**src/rtl/fcvt_pkg.sv**
```systemverilog
// Shared types and constants for the int-to-single conversion scheduler.
package fcvt_pkg;

  typedef enum logic [1:0] {
    IDLE = 2'd0,
    CONV = 2'd1,
    RESP = 2'd2
  } fcvt_state_e;

  localparam int F_EXP_BIAS = 127;
  localparam int F_WIDTH_SP = 32;
  localparam int F_SIGN_BIT = F_WIDTH_SP - 1;

endpackage

```
**src/rtl/fcvt_rr_arb.sv**
```systemverilog
// Round-robin request arbiter; FCVT_SCHED_FIXED_PRIO_EN selects lowest-index-wins
// fixed priority and removes the pointer register.
module fcvt_rr_arb #(
  parameter int N_REQ = 2
) (
  input  logic                     clk,
  input  logic                     rst_n,
  input  logic [N_REQ-1:0]         valid,
  input  logic                     advance,
  output logic [$clog2(N_REQ)-1:0] grant_idx,
  output logic                     grant_vld
);

  localparam int IW = $clog2(N_REQ);

`ifdef FCVT_SCHED_FIXED_PRIO_EN
  logic unused_ctl;
  assign unused_ctl = ^{clk, rst_n, advance};

  always_comb begin
    grant_idx = '0;
    grant_vld = 1'b0;
    for (int k = N_REQ - 1; k >= 0; k--) begin
      if (valid[k]) begin
        grant_idx = IW'(k);
        grant_vld = 1'b1;
      end
    end
  end
`else
  logic [IW-1:0] ptr;

  // Scan downward from the farthest slot so the slot nearest ptr is written last and wins.
  always_comb begin
    grant_idx = '0;
    grant_vld = 1'b0;
    for (int k = N_REQ - 1; k >= 0; k--) begin
      if (valid[(int'(ptr) + k) % N_REQ]) begin
        grant_idx = IW'((int'(ptr) + k) % N_REQ);
        grant_vld = 1'b1;
      end
    end
  end

  always_ff @(posedge clk or negedge rst_n) begin
    if (!rst_n) begin
      ptr <= '0;
    end else if (advance) begin
      ptr <= (int'(grant_idx) == N_REQ - 1) ? '0 : grant_idx + 1'b1;
    end
  end
`endif

endmodule

```
**src/rtl/fcvt_s_wu.sv**
```systemverilog
// FCVT_S_WU: combinational unsigned integer to IEEE single, round-half-up on the guard bit.
module fcvt_s_wu
  import fcvt_pkg::*;
#(
  parameter int I_WIDTH = 32,
  parameter int F_WIDTH = 32
) (
  input  logic [I_WIDTH-1:0] a,
  output logic [F_WIDTH-1:0] f,
  output logic               inexact
);

  localparam int MW    = 23;
  localparam int MSB_W = $clog2(I_WIDTH);

  logic [MSB_W-1:0]   msb;
  logic [I_WIDTH-1:0] norm;
  logic [MW:0]        rnd;
  logic               guard;
  logic               sticky;
  logic [7:0]         expo;
  logic               unused_lead;

  always_comb begin
    msb = '0;
    for (int i = 0; i < I_WIDTH; i++) begin
      if (a[i]) msb = MSB_W'(i);
    end
    norm   = a << (I_WIDTH - 1 - int'(msb));
    guard  = norm[I_WIDTH-MW-2];
    sticky = |norm[I_WIDTH-MW-3:0];
    // A carry out of the mantissa bumps the exponent; the mantissa field wraps to zero.
    rnd    = {1'b0, norm[I_WIDTH-2 -: MW]} + {{MW{1'b0}}, guard};
    expo   = 8'(F_EXP_BIAS + int'(msb) + int'(rnd[MW]));
    inexact = guard | sticky;
    f = '0;
    if (a != '0) f = F_WIDTH'({1'b0, expo, rnd[MW-1:0]});
  end

  assign unused_lead = norm[I_WIDTH-1];

endmodule

```
**src/rtl/fcvt_sched.sv**
```systemverilog
// Shares one FCVT_S_WU datapath across N_REQ requesters, adding signed sequencing and
// sticky NX. Define FCVT_SCHED_FIXED_PRIO_EN for fixed-priority arbitration.
module fcvt_sched
  import fcvt_pkg::*;
#(
  parameter int N_REQ   = 2,
  parameter int I_WIDTH = 32,
  parameter int F_WIDTH = 32,
  parameter int TAG_W   = 4
) (
  input  logic                       CLK,
  input  logic                       RSTn,
  input  logic [N_REQ-1:0]           req_valid,
  output logic [N_REQ-1:0]           req_ready,
  input  logic [N_REQ*I_WIDTH-1:0]   req_data,
  input  logic [N_REQ-1:0]           req_signed,
  input  logic [N_REQ*TAG_W-1:0]     req_tag,
  output logic                       rsp_valid,
  input  logic                       rsp_ready,
  output logic [F_WIDTH-1:0]         rsp_data,
  output logic [$clog2(N_REQ)-1:0]   rsp_id,
  output logic [TAG_W-1:0]           rsp_tag,
  output logic                       rsp_inexact,
  output logic                       fflags_nx,
  input  logic                       fflags_clr,
  output logic                       busy
);

  localparam int IW = $clog2(N_REQ);

  fcvt_state_e        state;
  logic               can_accept;
  logic               take;
  logic               grant_vld;
  logic [IW-1:0]      grant_idx;
  logic [I_WIDTH-1:0] op_sel;
  logic               neg_sel;
  logic [I_WIDTH-1:0] mag_sel;
  logic [TAG_W-1:0]   tag_sel;
  logic [I_WIDTH-1:0] op_mag_p0;
  logic               op_neg_p0;
  logic [F_WIDTH-1:0] dp_f;
  logic               dp_inexact;
  logic [F_WIDTH-1:0] res;

  assign can_accept = (state == IDLE) | ((state == RESP) & rsp_ready);
  assign take       = can_accept & grant_vld;
  assign rsp_valid  = (state == RESP);
  assign busy       = (state != IDLE);

  fcvt_rr_arb #(.N_REQ(N_REQ)) u_arb (
    .clk       (CLK),
    .rst_n     (RSTn),
    .valid     (req_valid),
    .advance   (take),
    .grant_idx (grant_idx),
    .grant_vld (grant_vld)
  );

  always_comb begin
    req_ready = '0;
    if (take) req_ready[grant_idx] = 1'b1;
  end

  // Signed operands are negated to a magnitude here; 0x80000000 maps to itself, which the
  // unsigned datapath converts correctly.
  assign op_sel  = req_data[grant_idx*I_WIDTH +: I_WIDTH];
  assign tag_sel = req_tag[grant_idx*TAG_W +: TAG_W];
  assign neg_sel = req_signed[grant_idx] & op_sel[I_WIDTH-1];
  assign mag_sel = neg_sel ? -op_sel : op_sel;

  fcvt_s_wu #(.I_WIDTH(I_WIDTH), .F_WIDTH(F_WIDTH)) u_cvt (
    .a       (op_mag_p0),
    .f       (dp_f),
    .inexact (dp_inexact)
  );

  always_comb begin
    res = dp_f;
    res[F_SIGN_BIT] = op_neg_p0 & (op_mag_p0 != '0);
  end

  // Stage p0: operand latched at grant; output stage: result registered in CONV.
  always_ff @(posedge CLK or negedge RSTn) begin
    if (!RSTn) begin
      state       <= IDLE;
      op_mag_p0   <= '0;
      op_neg_p0   <= 1'b0;
      rsp_id      <= '0;
      rsp_tag     <= '0;
      rsp_data    <= '0;
      rsp_inexact <= 1'b0;
    end else begin
      case (state)
        IDLE:    if (take) state <= CONV;
        CONV:    state <= RESP;
        RESP:    if (rsp_ready) state <= take ? CONV : IDLE;
        default: state <= IDLE;
      endcase
      if (take) begin
        op_mag_p0 <= mag_sel;
        op_neg_p0 <= neg_sel;
        rsp_id    <= grant_idx;
        rsp_tag   <= tag_sel;
      end
      if (state == CONV) begin
        rsp_data    <= res;
        rsp_inexact <= dp_inexact;
      end
    end
  end

  // A set in the same cycle as a clear takes precedence.
  always_ff @(posedge CLK or negedge RSTn) begin
    if (!RSTn) begin
      fflags_nx <= 1'b0;
    end else if (rsp_valid & rsp_ready & rsp_inexact) begin
      fflags_nx <= 1'b1;
    end else if (fflags_clr) begin
      fflags_nx <= 1'b0;
    end
  end

  a_ready_onehot0: assert property (@(posedge CLK) disable iff (!RSTn) $onehot0(req_ready));

endmodule

```
**config.mk**
```make
export PLATFORM = ihp-sg13g2
export DESIGN_NAME = fcvt_sched
export DESIGN_NICKNAME = d
export VERILOG_FILES = /design/src/rtl/fcvt_pkg.sv /design/src/rtl/fcvt_rr_arb.sv /design/src/rtl/fcvt_s_wu.sv /design/src/rtl/fcvt_sched.sv
export SDC_FILE = /design/constraint.sdc
export NUM_CORES = 1
export LEC_CHECK = 0
export BUFFER_PORTS_ARGS = -buffer_cell sg13g2_buf_4
export CAP_MARGIN = 20
export CORE_ASPECT_RATIO = 1.75
export CORE_UTILIZATION = 45
export CTS_CLUSTER_DIAMETER = 60
export DETAILED_ROUTE_END_ITERATION = 7
export SETUP_SLACK_MARGIN = 0.15
export SLEW_MARGIN = 20
export SYNTH_ARGS = -nofsm -noshare
export SYNTH_HDL_FRONTEND = slang
export SYNTH_HIERARCHICAL = 1
export SYNTH_SLANG_ARGS = --single-unit
```
**constraint.sdc**
```tcl
create_clock -name CLK -period 4.75 [get_ports CLK]
set_clock_uncertainty 0.05 [all_clocks]
set_input_delay 0.2375 -clock CLK [delete_from_list [all_inputs] [get_ports CLK]]
set_output_delay 0.2375 -clock CLK [all_outputs]
set_load 0.005 [all_outputs]
```
### After elaboration in Yosys (flattened, before gate mapping)

Index checks and enable logic that the tools add are counted.
Widths: inputs -> output; s select.

* memories kept: 0
* word-level logic and storage cells: 96
* bits in latches: 0
* flip-flop bits (word level): 75
* bits in writable memories: 0
* ROM bits: 0

* divide/modulo/power cells: 0
* muxes and demuxes: 54
* magnitude comparators: 4
* bitwise gates (word level): 8
* shifts and indexed selects: 3
* add/subtract/negate cells: 7
* $mul: 0
* equality and inequality tests: 4
* reduce and logical (&&, ||, !) cells: 7

Operator list (number)
* $mux 5: 16
* $shiftx 64x7->32: 1
* $mux 32: 1
* $mux 4: 8
* $neg 32->32: 1
* $reduce_bool 32->1: 1
* $shl 32x32->31: 1
* $mux 31: 1
* $add 23x1->24: 1
* $mux 1: 17
* $mux 3: 4
* $mux 2: 5
* $add 7x5->8 const A: 1
* $add 8x2->8: 1
* $shiftx 8x4->4: 1
* $reduce_or 7->1: 1
* $pmux 2 s3: 1
* $sub 5x5->6 const A: 1
* $and 1x1->1: 5
* $lt 1x2->1 const B: 2
* $reduce_bool 2->1: 2
* $lt 2x3->1 const B: 1
* $add 1x1->1 const B: 2
* $eq 2x1->1 const B: 1
* 10 further kinds: 11

### Logic depth before layout (Yosys ltp)

* word-level depth: 36
* depth in mapped cells: 20
* gate-level depth less buffers: 13

### Modules after synthesis

The synthesis kept the hierarchy.

By module, submodules not included
* fcvt_sched: times used 1, cells an instance 465, area each 7879.6 µm²
* fcvt_s_wu: times used 1, cells an instance 588, area each 6709.2 µm²
* fcvt_rr_arb: times used 1, cells an instance 7, area each 101.6 µm²

### Worst setup path after synthesis

No wires, ideal clock.

* path type: flip-flop to flip-flop
* start: register op_mag_p0[16]
* end: register rsp_data[22]
* path slack: 2.005 ns
* required time: 4.582 ns
* arrival: 2.577 ns
* stages on the path, launching flop included: 18
* path through: dfrbpq_1 buf_4 or4_1 a221oi_1 o21ai_1 a221oi_1 buf_4 buf_16 mux2_2 a221oi_1 o21ai_1 or4_1 nor4_2 nand4_1 buf_4 nor3_2 xor2_1 mux2_1

* longest elaborated chain between the ends: 20
* elaborated cells between the ends (all ways): 21
* those cells by class: add/sub (2); shift (1); mux (17); reduce/logical (1)

RTL lines
* start: declaration: line fcvt_sched.sv:40 `logic [I_WIDTH-1:0] op_mag_p0;`
* start signal: assignment: line fcvt_sched.sv:101 `op_mag_p0 <= mag_sel;`
* $mux 5 (16 in series): line fcvt_s_wu.sv:27 `if (a[i]) msb = MSB_W'(i);`
* $sub 5x5->6: line fcvt_s_wu.sv:29 `norm = a << (I_WIDTH - 1 - int'(msb));`
* $shl 32x32->31: line fcvt_s_wu.sv:29
* $add 23x1->24: line fcvt_s_wu.sv:33 `rnd = {1'b0, norm[I_WIDTH-2 -: MW]} + {{MW{1'b0}}, guard};`
* $mux 31 (*): line fcvt_s_wu.sv:37 `if (a != '0) f = F_WIDTH'({1'b0, expo, rnd[MW-1:0]});`
* net dp_f[22]: line fcvt_sched.sv:42 `logic [F_WIDTH-1:0] dp_f;`
* end signal: assignment: line fcvt_sched.sv:107 `rsp_data <= res;`
* end: declaration: line fcvt_sched.sv:20 `output logic [F_WIDTH-1:0] rsp_data,`

Mark *: on every way through the listed nets, which the timed path passes. The rest lies on a longest branch.
A chain may end at the register's enable or synchronous reset.

### Final worst setup path

* start: register op_mag_p0[14]
* end: register rsp_data[22]

* longest elaborated chain between the ends: 22
* elaborated cells between the ends (all ways): 23
* those cells by class: add/sub (2); shift (1); mux (19); reduce/logical (1)

RTL lines (line)
* $mux 4 (2 in series): fcvt_s_wu.sv:27
* $mux 5 (16 in series): fcvt_s_wu.sv:27
* $sub 5x5->6: fcvt_s_wu.sv:29
* $shl 32x32->31: fcvt_s_wu.sv:29
* $add 23x1->24: fcvt_s_wu.sv:33
* $mux 31 (*): fcvt_s_wu.sv:37
* net dp_f[22]: fcvt_sched.sv:42

Marked as above.

==> summary.md <==
| Metric | Value |
|---|---|
| Mapped Cells | `1058` |
| Avg Inst Size Synth | `13.9 um^2` |
| Inserted tap cell count | `0` |
| Most common cell after layout, fill and taps aside | `buf_1` |
| Worst Hold Slack | `0.0622 ns` |
| Fin Setup TNS | `0 ns` |
| Initial Util | `46.1%` |
| Syn_nets | `1138` |
| Final setup fails | `0` |
| Via-to-Cell Ratio | `~7` |
| Arrival time worst endpoint | `4.16 ns` |
| Buf/Inv on CP | `3` |
| CTS sink count | `75` |
| R2r endpoint | `rsp_data[22]` |
| First-pass GRT wire length | `56200 um` |
| I/O pins | `123` |
| Iteration-0 DRC Markers | `850` |
| Critical path depth in cells | `16` |
| CP max stage cell | `nand4_1` |
| DR top layer | `Metal5` |
| DPL Wire Length | `31200 um` |
| Placed insts | `approximately 1.2k` |
| Routed Antenna Nets | `0` |
| Cts repair resizes | `0` |
| CTS tree | `built` |
| RSZ-0062 raised after global routing | `false` |
| Fin. Hold Viols | `0` |
| Metal4 routed WL | `5200 um` |
| Required time of the critical path | `roughly 5 ns` |
| Largest net degree at the start of global routing | `17` |
| Die area | `47000 um^2` |
| CTS buffer count | `17` |
| TritonRoute pass-1 iters | `6` |
| Metal3 WL | `13800 um` |
| Chip Width | `172 um` |
| Filler cell count | `1891` |
| Std-Cell Core Area | `31800 um^2` |
| Clk slew on worst S/H paths | `0.03 ns` |
| Clk root buf | `buf_8` |
| Commonest cells after routing, fill and taps aside | `buf_1, buf_4, mux2_1` |
| Port Buffers | `122` |
| GRT Overall Usage | `10.6%` |
| Worst flop-to-flop path startpoint | `op_mag_p0[14]` |
| Wire length per cell | `30.5 um` |
| Maxcap violations | `0` |
| Initial antenna violation count | `0` |
| R2R depth | `16` |
| Violated checks | `fanout limit` |
| Synth Cell Area | `around 15000 um^2` |
| Number of global-route vias before repair | `8330` |
| Row count | `62` |
| RePlAce Congestion | `~0.63` |
| Global route overflow | `0` |
| Die height | `274 um` |
| Syn. warnings | `5` |
| Reg2Reg Setup Slack | `approximately 0.72 ns` |
| Worst Setup End Kind | `flop` |
| Worst-path cell chain | `buf_1 > nand2b_2 > a221oi_1 > nor3_2 > a221oi_1 > buf_1 > buf_1 > mux2_1 > mux4_1 > o21ai_1 > or4_1 > nor4_2 > nand4_1 > nor3_2 > xor2_1 > mux2_1` |
| Max-fanout violation count | `1` |
| Clock Latency Late Sink | `around 0.30 ns` |
| WL final | `37200 um` |
| Drt drc | `0` |
| Crit path launch | `op_mag_p0[14]` |
| CP delay by family, top | `simple AND/OR/NAND/NOR gates` |
| WL Metal2 | `18200 um` |
| Crit Path Max Fanout | `8` |
| Final non-filler cell total | `1219` |
| H-Tree Depth | `4` |
| Tmin final | `4.03 ns` |
| Hold WC Path Type | `primary input to flop` |
| Startpoint Class | `flop` |
| Worst slew pin tran | `0.575 ns` |
| Most used cell, CP | `buf_1` |
| Fmax achieved | `248 MHz` |
| Final period util | `84.8%` |
| Via count | `8743` |
| Critical path type | `flop to flop` |
| Diode count | `0` |
| Slowest stage delay, CP | `about 0.46 ns` |
| WHS Path Cells | `3` |
| Core Util, Final | `approximately 53%` |
| Share of layout cells above drive strength 1 | `a little over an eighth` |
| Critical Path End | `rsp_data[22]` |
| Setup Fix Bufs, Post-CTS | `0` |
| Status | `finished, violations left` |
| CTS Buffer Depth | `2` |
| Synth-to-layout area growth | `15.5%` |
| Fin nets | `1296` |
| Slew Limit Headroom | `around 77%` |
| Fin. max-slew vios | `0` |
==> flip-flops by register name, summed over array words and instances, names as in the netlist <==
signal and cells:
rsp_tag 4, fflags_nx 1, rsp_id 1, op_mag_p0 32, state 2, rsp_data 32, u_arb/ptr 1, op_neg_p0 1
rsp_inexact 1
==> final cells by class <==
| class | instances | area, um^2 | area share, % |
|---|---|---|---|
| Sequential cell | 75 | 3670 | 21.7 |
| Inverter | 42 | 230 | 1.36 |
| Multi-Input combinational cell | 833 | 9590 | 56.5 |
| Clock inverter | 5 | 27.2 | 0.160 |
| Clock buffer | 17 | 749 | 4.42 |
| Timing Repair Buffer | 247 | 2690 | 15.9 |
==> per-stage QoR <==
stage                     worst slack [ns]  area, um^2
after global placement               0.991       16200
final                                0.720       17000
after global routing                 0.540       17000
after detailed placement             0.860       16200
after CTS                            0.837       17000
after floorplan                       2.00       14700
==> metal layers <==
layer	up-vias	track usage (%)
Metal1	4229	-
Metal2	4008	26.8
Metal3	496	13.8
Metal4	10	2.93
Metal5	-	0
==> worst register-to-register path, stage delays in order, from the launching register on <==
cell and delay (ns):
dfrbpq_1 0.20, buf_1 0.13, nand2b_2 0.15, a221oi_1 0.28, nor3_2 0.10, a221oi_1 0.44
buf_1 0.29, buf_1 0.23, mux2_1 0.19, mux4_1 0.28, o21ai_1 0.14, or4_1 0.27
nor4_2 0.27, nand4_1 0.46, nor3_2 0.18, xor2_1 0.14, mux2_1 0.10
==> timing repair <==
item,CTS,global route
hold buffers,1,0
endpoints found under the hold margin,1,0
endpoints found under the setup margin,0,0
==> worst min-delay path by stage <==
stage                     startpoint          to  slack (ns)
after CTS                  rsp_ready   fflags_nx        0.03
after global placement    rsp_tag[1]  rsp_tag[1]        0.23
after detailed placement   op_neg_p0   op_neg_p0        0.23
after global routing       rsp_ready   fflags_nx        0.03
after floorplan            op_neg_p0   op_neg_p0        0.21
final                      rsp_ready   fflags_nx        0.06
Power is not shown: default switching activity piles up to over one toggle a cycle in this logic, so the estimate is an artifact.
